--- src/rtl/store_buffer.sv ---
// In-order store buffer: rename allocates, execute resolves, ROB commits, memory drains.
// Define SB_FWD_EN to add the store-to-load forwarding search (ld_*/fwd_* ports).

module store_buffer_chk (
    input logic clk_i,
    input logic reset_n_i,
    input logic exe_bad,
    input logic commit_bad
);
    a_exe_legal: assert property (@(posedge clk_i) disable iff (!reset_n_i) !exe_bad);
    a_commit_legal: assert property (@(posedge clk_i) disable iff (!reset_n_i) !commit_bad);
endmodule

module store_buffer #(
    parameter int SB_ENTRY    = 8,
    parameter int WORD_SIZE_P = 16
) (
    input  logic                        clk_i,
    input  logic                        reset_n_i,
    input  logic                        alloc_valid_i,
    output logic                        alloc_ready_o,
    output logic [$clog2(SB_ENTRY)-1:0] alloc_idx_o,
    input  logic                        exe_valid_i,
    input  logic [$clog2(SB_ENTRY)-1:0] exe_idx_i,
    input  logic [WORD_SIZE_P-1:0]      exe_addr_i,
    input  logic [WORD_SIZE_P-1:0]      exe_data_i,
    input  logic                        rob_sb_valid_i,
    input  logic                        rob_mispredict_i,
    output logic                        mem_valid_o,
    output logic [WORD_SIZE_P-1:0]      mem_addr_o,
    output logic [WORD_SIZE_P-1:0]      mem_data_o,
    input  logic                        mem_ready_i,
`ifdef SB_FWD_EN
    input  logic                        ld_valid_i,
    input  logic [WORD_SIZE_P-1:0]      ld_addr_i,
    output logic                        fwd_hit_o,
    output logic [WORD_SIZE_P-1:0]      fwd_data_o,
    output logic                        fwd_stall_o,
`endif
    output logic                        empty_o
);
    localparam int IW = $clog2(SB_ENTRY);
    localparam int CW = IW + 1;

    typedef enum logic [1:0] {
        ST_FREE      = 2'd0,
        ST_ALLOC     = 2'd1,
        ST_RESOLVED  = 2'd2,
        ST_COMMITTED = 2'd3
    } ent_state_e;

    ent_state_e             state_r [SB_ENTRY];
    ent_state_e             state_s [SB_ENTRY];
    logic [WORD_SIZE_P-1:0] addr_r  [SB_ENTRY];
    logic [WORD_SIZE_P-1:0] addr_s  [SB_ENTRY];
    logic [WORD_SIZE_P-1:0] data_r  [SB_ENTRY];
    logic [WORD_SIZE_P-1:0] data_s  [SB_ENTRY];
    logic [IW-1:0]          alloc_pt_r, commit_pt_r, drain_pt_r;
    logic [IW-1:0]          alloc_pt_s, commit_pt_s, drain_pt_s;
    logic [CW-1:0]          count_r, count_s, uncommit_cnt_s;
    logic                   alloc_fire_s, drain_fire_s, exe_ok_s, exe_wr_s;
    logic                   commit_legal_s, commit_fire_s, exe_bad_s, commit_bad_s;

    assign alloc_ready_o = (count_r != CW'(SB_ENTRY)) & ~rob_mispredict_i;
    assign alloc_idx_o   = alloc_pt_r;
    assign empty_o       = (count_r == {CW{1'b0}});
    assign mem_valid_o   = (state_r[drain_pt_r] == ST_COMMITTED);
    assign mem_addr_o    = mem_valid_o ? addr_r[drain_pt_r] : {WORD_SIZE_P{1'b0}};
    assign mem_data_o    = mem_valid_o ? data_r[drain_pt_r] : {WORD_SIZE_P{1'b0}};

    assign alloc_fire_s  = alloc_valid_i & alloc_ready_o;
    assign drain_fire_s  = mem_valid_o & mem_ready_i;
    assign exe_ok_s      = exe_valid_i & ((state_r[exe_idx_i] == ST_ALLOC) |
                                          (state_r[exe_idx_i] == ST_RESOLVED));
    assign exe_wr_s      = exe_ok_s & ~rob_mispredict_i;
    // A same-cycle resolve makes the commit of a still-ALLOC head entry legal.
    assign commit_legal_s = (state_r[commit_pt_r] == ST_RESOLVED) |
                            ((state_r[commit_pt_r] == ST_ALLOC) & exe_ok_s & (exe_idx_i == commit_pt_r));
    assign commit_fire_s = rob_sb_valid_i & commit_legal_s & ~rob_mispredict_i;
    assign exe_bad_s     = exe_valid_i & ~exe_ok_s & ~rob_mispredict_i;
    assign commit_bad_s  = rob_sb_valid_i & ~commit_legal_s & ~rob_mispredict_i;

    assign alloc_pt_s  = rob_mispredict_i ? commit_pt_r : alloc_pt_r + IW'(alloc_fire_s);
    assign commit_pt_s = commit_pt_r + IW'(commit_fire_s);
    assign drain_pt_s  = drain_pt_r + IW'(drain_fire_s);
    assign count_s     = count_r + CW'(alloc_fire_s) - CW'(drain_fire_s)
                         - (rob_mispredict_i ? uncommit_cnt_s : {CW{1'b0}});

    // Number of entries a flush would discard
    always_comb begin
        uncommit_cnt_s = {CW{1'b0}};
        for (int i = 0; i < SB_ENTRY; i++) begin
            if ((state_r[i] == ST_ALLOC) || (state_r[i] == ST_RESOLVED)) begin
                uncommit_cnt_s = uncommit_cnt_s + CW'(1'b1);
            end else begin
                uncommit_cnt_s = uncommit_cnt_s;
            end
        end
    end

    // Per-entry next state and payload; flush has top priority over the other events
    always_comb begin
        for (int i = 0; i < SB_ENTRY; i++) begin
            if (rob_mispredict_i && ((state_r[i] == ST_ALLOC) || (state_r[i] == ST_RESOLVED))) begin
                state_s[i] = ST_FREE;
            end else if (drain_fire_s && (IW'(i) == drain_pt_r)) begin
                state_s[i] = ST_FREE;
            end else if (commit_fire_s && (IW'(i) == commit_pt_r)) begin
                state_s[i] = ST_COMMITTED;
            end else if (alloc_fire_s && (IW'(i) == alloc_pt_r)) begin
                state_s[i] = ST_ALLOC;
            end else if (exe_wr_s && (IW'(i) == exe_idx_i)) begin
                state_s[i] = ST_RESOLVED;
            end else begin
                state_s[i] = state_r[i];
            end
            if (exe_wr_s && (IW'(i) == exe_idx_i)) begin
                addr_s[i] = exe_addr_i;
                data_s[i] = exe_data_i;
            end else begin
                addr_s[i] = addr_r[i];
                data_s[i] = data_r[i];
            end
        end
    end

    // State, payload, pointer and occupancy registers
    always_ff @(posedge clk_i) begin
        if (!reset_n_i) begin
            for (int i = 0; i < SB_ENTRY; i++) begin
                state_r[i] <= ST_FREE;
                addr_r[i]  <= {WORD_SIZE_P{1'b0}};
                data_r[i]  <= {WORD_SIZE_P{1'b0}};
            end
            alloc_pt_r  <= {IW{1'b0}};
            commit_pt_r <= {IW{1'b0}};
            drain_pt_r  <= {IW{1'b0}};
            count_r     <= {CW{1'b0}};
        end else begin
            state_r     <= state_s;
            addr_r      <= addr_s;
            data_r      <= data_s;
            alloc_pt_r  <= alloc_pt_s;
            commit_pt_r <= commit_pt_s;
            drain_pt_r  <= drain_pt_s;
            count_r     <= count_s;
        end
    end

`ifdef SB_FWD_EN
    logic [IW-1:0] fwd_slot_s;

    // Walk oldest to youngest: the last matching store wins, and any ALLOC seen after it stalls
    always_comb begin
        fwd_hit_o   = 1'b0;
        fwd_data_o  = {WORD_SIZE_P{1'b0}};
        fwd_stall_o = 1'b0;
        fwd_slot_s  = {IW{1'b0}};
        for (int k = 0; k < SB_ENTRY; k++) begin
            fwd_slot_s = drain_pt_r + IW'(k);
            if (!ld_valid_i) begin
                fwd_hit_o = 1'b0;
            end else if (state_r[fwd_slot_s] == ST_ALLOC) begin
                fwd_stall_o = 1'b1;
            end else if (((state_r[fwd_slot_s] == ST_RESOLVED) || (state_r[fwd_slot_s] == ST_COMMITTED))
                         && (addr_r[fwd_slot_s] == ld_addr_i)) begin
                fwd_hit_o   = 1'b1;
                fwd_data_o  = data_r[fwd_slot_s];
                fwd_stall_o = 1'b0;
            end else begin
                fwd_hit_o = fwd_hit_o;
            end
        end
    end
`endif

    store_buffer_chk u_chk (
        .clk_i      (clk_i),
        .reset_n_i  (reset_n_i),
        .exe_bad    (exe_bad_s),
        .commit_bad (commit_bad_s)
    );
endmodule

--- config.mk ---
export PLATFORM = ihp-sg13g2
export DESIGN_NAME = store_buffer
export DESIGN_NICKNAME = d
export VERILOG_FILES = /design/src/rtl/store_buffer.sv
export SDC_FILE = /design/constraint.sdc
export NUM_CORES = 1
export LEC_CHECK = 0
export ABC_AREA = 1
export CAP_MARGIN = 20
export CORE_MARGIN = 20
export CORE_UTILIZATION = 28
export CTS_CLUSTER_SIZE = 8
export DETAILED_ROUTE_END_ITERATION = 7
export DONT_BUFFER_PORTS = 1
export PLACE_DENSITY = 0.38
export SYNTH_ARGS = -nofsm -noshare
export SYNTH_HDL_FRONTEND = slang
export SYNTH_SLANG_ARGS = --single-unit
--- constraint.sdc ---
create_clock -name clk_i -period 2.2 [get_ports clk_i]
set_input_delay 0 -clock clk_i [delete_from_list [all_inputs] [get_ports clk_i]]
set_output_delay 0 -clock clk_i [all_outputs]
set_load 0.005 [all_outputs]
Word level (Yosys, flattened, before mapping)
Cells that the tools add are included.
{ "classes": {"add_sub_neg": 13, "mul": 0, "div": 0, "magnitude_cmp": 3, "eq_ne": 51, "shift": 0, "mux": 51, "bitwise": 16, "n_reduce_logical": 69} }
{ "ops": {"columns": ["operator", "count"], "rows": [
  ["$bmux 16 s3", 2],
  ["$mux 16", 6],
  ["$mux 2", 30],
  ["$eq 3x3->1 const A", 16],
  ["$logic_and 1x1->1", 40],
  ["$mux 4", 8],
  ["$add 4x1->4 const B", 7],
  ["$eq 2x3->1 const A", 8],
  ["$reduce_bool 3->1", 8],
  ["$reduce_or 3->1", 8],
  ["$eq 2x2->1 const B", 11],
  ["$eq 2x1->1 const B", 10],
  ["$bmux 2 s3", 3],
  ["$eq 1x3->1 const A", 4],
  ["$ge 4x4->1 const B", 3],
  ["$logic_not 3->1", 4],
  ["$not 3->4", 3],
  ["$add 3x1->3", 3],
  ["$and 1x1->1", 9],
  ["$logic_or 1x1->1", 8],
  ["$add 4x1->4", 1],
  ["$logic_not 4->1", 1],
  ["$ne 4x4->1 const B", 1],
  ["$sub 4x1->4", 1],
  ["other kinds (6)", 8]
]} }
{ "totals": {"register_bits": 285, "latchBits": 0, "ram_bits": 0, "mem_bits_ro": 0, "out_inout_bits": 38, "word_cells": 231, "n_memories": 0} }

Depth between registers and ports, before layout
{ "logic_depth": {"ltp_word": 19, "mapped_depth": 25, "depth_no_buf": 23} }

Worst setup path before layout
Ideal clock, no wire load.
{ "synth_timing": {"path_type": "flip-flop to flip-flop", "startpoint": "reg state_r[13] in the netlist's numbering", "endpoint": "reg count_r[3]", "setup_ns": 0.118, "arrival_ns": 1.895, "path_slack_ns": 0.187, "stages_incl_launch_ff": 24, "n_path_buf": 2, "cell_sequence": "dfrbpq_1 buf_16 xnor2_1 nand2_2 nand2_2 nand2_2 nand3b_1 nand2_2 nand2_2 nand3b_1 nand2_1 nand2_2 nand3_1 buf_4 nand2_2 nor3_2 nor2_1 xnor2_1 nor2_1 nor2b_2 nand2_2 nand2_1 nand2b_2 nor2b_2"} }
{ "synth_between": {"elab_chain_len": 17, "word_cells_on_any_way": 24, "classes_between": "add/sub: 8; eq/ne: 3; mux: 11; bitwise: 1; reduce/logical: 1"} }
{ "synth_rtl": {"columns": ["element", "line_no", "text"], "rows": [
  ["from (decl)", "52", "ent_state_e state_r [SB_ENTRY];"],
  ["from (signal assigned)", "140", "state_r <= state_s;"],
  ["$eq 2x1->1 / $eq 2x2->1 (equally long branches)", "93", "if ((state_r[i] == ST_ALLOC) || (state_r[i] == ST_RESOLVED)) begin"],
  ["$logic_or 1x1->1", "93", null],
  ["$mux 4", "93", null],
  ["$add 4x1->4", "94", "uncommit_cnt_s = uncommit_cnt_s + CW'(1'b1);"],
  ["$mux 4", "93", null],
  ["$add 4x1->4", "94", null],
  ["$mux 4", "93", null],
  ["$add 4x1->4", "94", null],
  ["$mux 4", "93", null],
  ["$add 4x1->4", "94", null],
  ["$mux 4", "93", null],
  ["$add 4x1->4", "94", null],
  ["$mux 4", "93", null],
  ["$add 4x1->4", "94", null],
  ["$mux 4", "93", null],
  ["$mux 4", "87", "- (rob_mispredict_i ? uncommit_cnt_s : {CW{1'b0}});"],
  ["$sub 4x4->4 *", "87", null],
  ["to (signal assigned)", "138", "count_r <= {CW{1'b0}};"],
  ["to (signal assigned)", "146", "count_r <= count_s;"],
  ["to (decl)", "60", "logic [CW-1:0] count_r, count_s, uncommit_cnt_s;"]
]} }
Every way passes the cells marked *; elsewhere a longest branch is shown, timed or not. The select of a mux whose other input is x is not followed.
A chain may end at the register's enable or synchronous reset.

Worst setup path in the final report
{ "layout_timing": {"startpoint": "reg state_r[14] in the netlist's numbering", "endpoint": "reg count_r[3]"} }
{ "layout_between": {"elab_chain_len": 19, "word_cells_on_any_way": 26, "classes_between": "add/sub: 9; eq/ne: 3; mux: 12; bitwise: 1; reduce/logical: 1"} }
{ "layout_rtl": {"columns": ["element", "line_no"], "rows": [
  ["$eq 2x1->1 / $eq 2x2->1 (equally long branches)", "93"],
  ["$logic_or 1x1->1", "93"],
  ["$mux 1", "93"],
  ["$add 4x1->4", "94"],
  ["$mux 4", "93"],
  ["$add 4x1->4", "94"],
  ["$mux 4", "93"],
  ["$add 4x1->4", "94"],
  ["[... 3 more ...]", null],
  ["$add 4x1->4", "94"],
  ["$mux 4", "93"],
  ["$add 4x1->4", "94"],
  ["$mux 4", "93"],
  ["$add 4x1->4", "94"],
  ["$mux 4", "93"],
  ["$mux 4", "87"],
  ["$sub 4x4->4 *", "87"]
]} }
Marked as above.

==> impl_metrics.json <==
{
  "clk_pin_slew_ns": 0.03,
  "worst_setup_path_end_kind": "flop",
  "grt_setup_unrepaired": "true",
  "fmax_mhz": 470.6,
  "outcome": "complete, but fails checks",
  "yosys_most_used_dff": "dfrbpq_1",
  "taps": 0,
  "p_int_mw": 10.58,
  "crit_buf_inv": 2,
  "synth.most_common_cell": "a21oi_1",
  "worst-setup-path-type": "reg -> reg",
  "wl_metal2_mm": 32.94,
  "root_buffer": "buf_16",
  "synth_commonest_cells": "316 x a21oi_1, 285 x dfrbpq_1, 275 x o21ai_1",
  "worstPathCellList": "xor2_1 > nand2_2 > nand3_1 > nand3b_1 > nand2_2 > nand2_2 > inv_2 > nor2_2 > xnor2_1 > xnor2_1 > nand3b_1 > nand3_1 > inv_2 > nand2_2 > a21oi_2 > xnor2_1 > nand2_2 > nand3_1 > nand2_2 > nor2b_2",
  "stdcell_area_um2": 31150,
  "start_util_pct": 28.30,
  "routed.top_layer": "Metal5",
  "clock_latency_ns": 0.28,
  "grt_pass1_wl_mm": 95.48,
  "regArea_um2": 13970,
  "gp_congestion": 0.4763,
  "hpwl_mm": 45.19,
  "cts.sinks": 285,
  "period_minus_slack_ns": 2.125,
  "overflow": 0,
  "wl_per_cell_um": 32.00,
  "cp_top_family": "simple AND/OR/NAND/NOR gates",
  "vias": 12320,
  "ant_nets": 0,
  "synth_cell_types": 33,
  "grt_pass1_vias": 12920,
  "synth_seq_area_share_pct": 54.82,
  "boundaryPins": 80,
  "drive_gt1_share_pct": 8.296,
  "cp_slowest_cell": "dfrbpq_2",
  "die-area_um2": 116700,
  "violations": "negative hold slack",
  "antenna_cells": 0,
  "drtIter0Drc": 631,
  "yosys_warnings": 1,
  "dpl_cell_area_um2": 28130,
  "placeableCoreArea_um2": 90020,
  "drv_fanout": 0,
  "cp.depth": 20,
  "path_max_fanout": 4,
  "clk_path_buf_depth": 3,
  "synthToLayoutAreaGrowth_pct": 22.29,
  "slowest_delay_ns": 0.19,
  "critPathLaunchType": "flop",
  "clkPwrFrac_pct": 39.3,
  "cts_made_buffers": 45,
  "drc": 0,
  "p_total_mw": 12.57,
  "metal3_length_mm": 29.92,
  "chipWidth_um": 341.6,
  "ys_ff_latch": 285,
  "power_switching_mw": 1.987,
  "arrival_ns": 2.29,
  "powerDensity_nw_per_um2": 403.7,
  "hold_ws_ns": -0.1195,
  "period_share_pct": 96.60,
  "p_leak_nw": 3813,
  "fin_nets": 2040,
  "switching_share_pct": 15.81,
  "die_y_um": 341.6,
  "reg2reg_to": "count_r[3]$_SDFF_PN0_",
  "hold_path_class": "in -> reg",
  "hold_viol_final": 103,
  "drv_cap": 0,
  "cpMostUsedCell": "nand2_2",
  "grt_max_degree": 260,
  "synth_area_per_cell_um2": 16.53,
  "globalRouteTotalUtil_pct": 7.097,
  "synth_area_um2": 25470,
  "cts_tree": "built",
  "yosys.area.top_type": "dfrbpq_1",
  "power_frac_comb_pct": 3.6,
  "dr_wl_metal4_mm": 1.152,
  "synthTopCellsByArea": "dfrbpq_1 55%, a21oi_1 11%, o21ai_1 9.8%, a221oi_1 4.4%, buf_1 3.8%",
  "rows": 79,
  "fill_cells": 5878,
  "wl_mm": 64.03,
  "tightestPinTransition_ns": 0.3751,
  "setup_viol": 0,
  "hold_start": "reset_n_i",
  "vias_per_cell": 6.156,
  "io_buffers": 0,
  "pwr-share-seq_pct": 57.1,
  "reg2reg_from": "state_r[14]$_SDFFE_PP0P_",
  "synthCells": 1541,
  "worstRegToRegCells": 20,
  "setup.worst_path.end": "count_r[3]$_SDFF_PN0_",
  "drt_pass1_iterations": 4,
  "synth_top_area_share_pct": 54.82,
  "ff2ff_setup_slack_ns": 0.07,
  "slew_violations": 0,
  "antenna_found_initial": 0,
  "htree_levels": 3,
  "fin_skew_ns": 0.008124,
  "multi_input_area_um2": 9691,
  "ir_worst_vdd_v": 0.006578,
  "max-slew-margin-rel_pct": 85.04,
  "postLayoutCoreUtil_pct": 34.60,
  "cp.required_ns": 2.37,
  "startpoint": "state_r[14]$_SDFFE_PP0P_"
}
[placed cells by master (no fill, tap or decap), types with 4 or more instances in the layout]
cell,count
a21oi_1,315
dfrbpq_1,281
buf_2,62
dfrbpq_2,4
nand2_1,76
nand2b_1,4
and2_1,12
buf_1,156
nor2_1,41
nor2b_1,8
inv_1,103
nor3_1,12
nand4_1,6
nor2_2,4
a221oi_1,77
a22oi_1,73
buf_16,49
xor2_1,10
a21o_1,12
buf_4,6
buf_8,8
dlygate4sd3_1,37
nand2_2,16
xnor2_1,9
nand3_1,37
inv_2,7
tiehi,285
o21ai_1,275
[worst min path at each step]
stage	to	slack, ns	cells after the start
final	addr_r[64]$_SDFFE_PN0P_	-0.12	2
after CTS	addr_r[64]$_SDFFE_PN0P_	0.0009	2
after global placement	alloc_ready_o	0.06	1
after detailed placement	alloc_ready_o	0.06	1
after floorplan	addr_r[100]$_SDFFE_PN0P_	0.14	2
after global routing	state_r[4]$_SDFFE_PP0P_	0.01	4
[per-stage QoR]
| stage | setup WS (ns) | TNS (ns) | std cells | hold WS, ns |
|---|---|---|---|---|
| final | 0.07484 | 0 | 2001 | -0.1195 |
| after global routing | -0.1085 | -0.1472 | 2001 | 0.01070 |
| after CTS | 0.03610 | 0 | 1987 | 0.0008626 |
| after detailed placement | 0.03211 | 0 | 1900 | 0.05793 |
| after global placement | 0.07610 | 0 | 1900 | 0.05944 |
| after floorplan | 0.1871 | 0 | 1825 | 0.1410 |
[final cells by class]
cell class | instances | share of cell area [%]
inverters | 111 | 1.998
clock buffers | 50 | 7.212
multi-input cells | 1002 | 31.11
flip-flops and latches | 285 | 44.85
tie cells | 285 | 6.641
repair buffers | 268 | 8.190
[worst reg2reg max path, delay by kind of cell (launching register included)]
| family | cells | stage delay, ns |
|---|---|---|
| simple gates | 13 | 1.08 |
| xor+xnor | 4 | 0.55 |
| flops | 1 | 0.19 |
| buf+inv | 2 | 0.12 |
| compound gates | 1 | 0.08 |
[what timing repair did]
| action | CTS | global route |
|---|---|---|
| setup buffers | 0 | 14 |
| hold buffers | 37 | 0 |
| endpoints found under the hold margin | 277 | 0 |
| setup endpoints to repair | 4 | 99 |
| pin swaps | 0 | 18 |
| gates cloned | 0 | 0 |
| gates resized for setup | 3 | 22 |
[routing by layer]
layer   vias to the layer above  track usage, %
Metal4                        5               0
Metal3                      147           12.09
Metal1                     6394               -
Metal2                     5772           16.73
Metal5                        -               0
[kinds of logic after synthesis]
kind of cell | after synthesis | synth area share [%]
XOR/XNOR | 19 | 1.083
flip-flops | 285 | 54.82
AND/OR/NAND/NOR | 228 | 7.573
other | 1 | 0.02850
AO/OA/AOI/OAI | 755 | 29.26
buffers and inverters | 253 | 7.231
[sequential cells by signal, indices dropped and copies added, names as in the netlist]
name         count
count_r          4
state_r         16
addr_r         128
alloc_idx_o      3
commit_pt_r      3
data_r         128
drain_pt_r       3
[power groups by stage]
stage | clock [mW] | sequential [mW] | combinational [mW]
2_1_floorplan | 0 | 7.22 | 0.352
3_3_place_gp | 0 | 7.24 | 0.386
3_5_place_dp | 0 | 7.24 | 0.386
4_1_cts | 5.04 | 7.18 | 0.440
5_1_grt | 5.24 | 7.18 | 0.516
6_report | 4.94 | 7.18 | 0.450
Power figures use the tool's default switching activity.
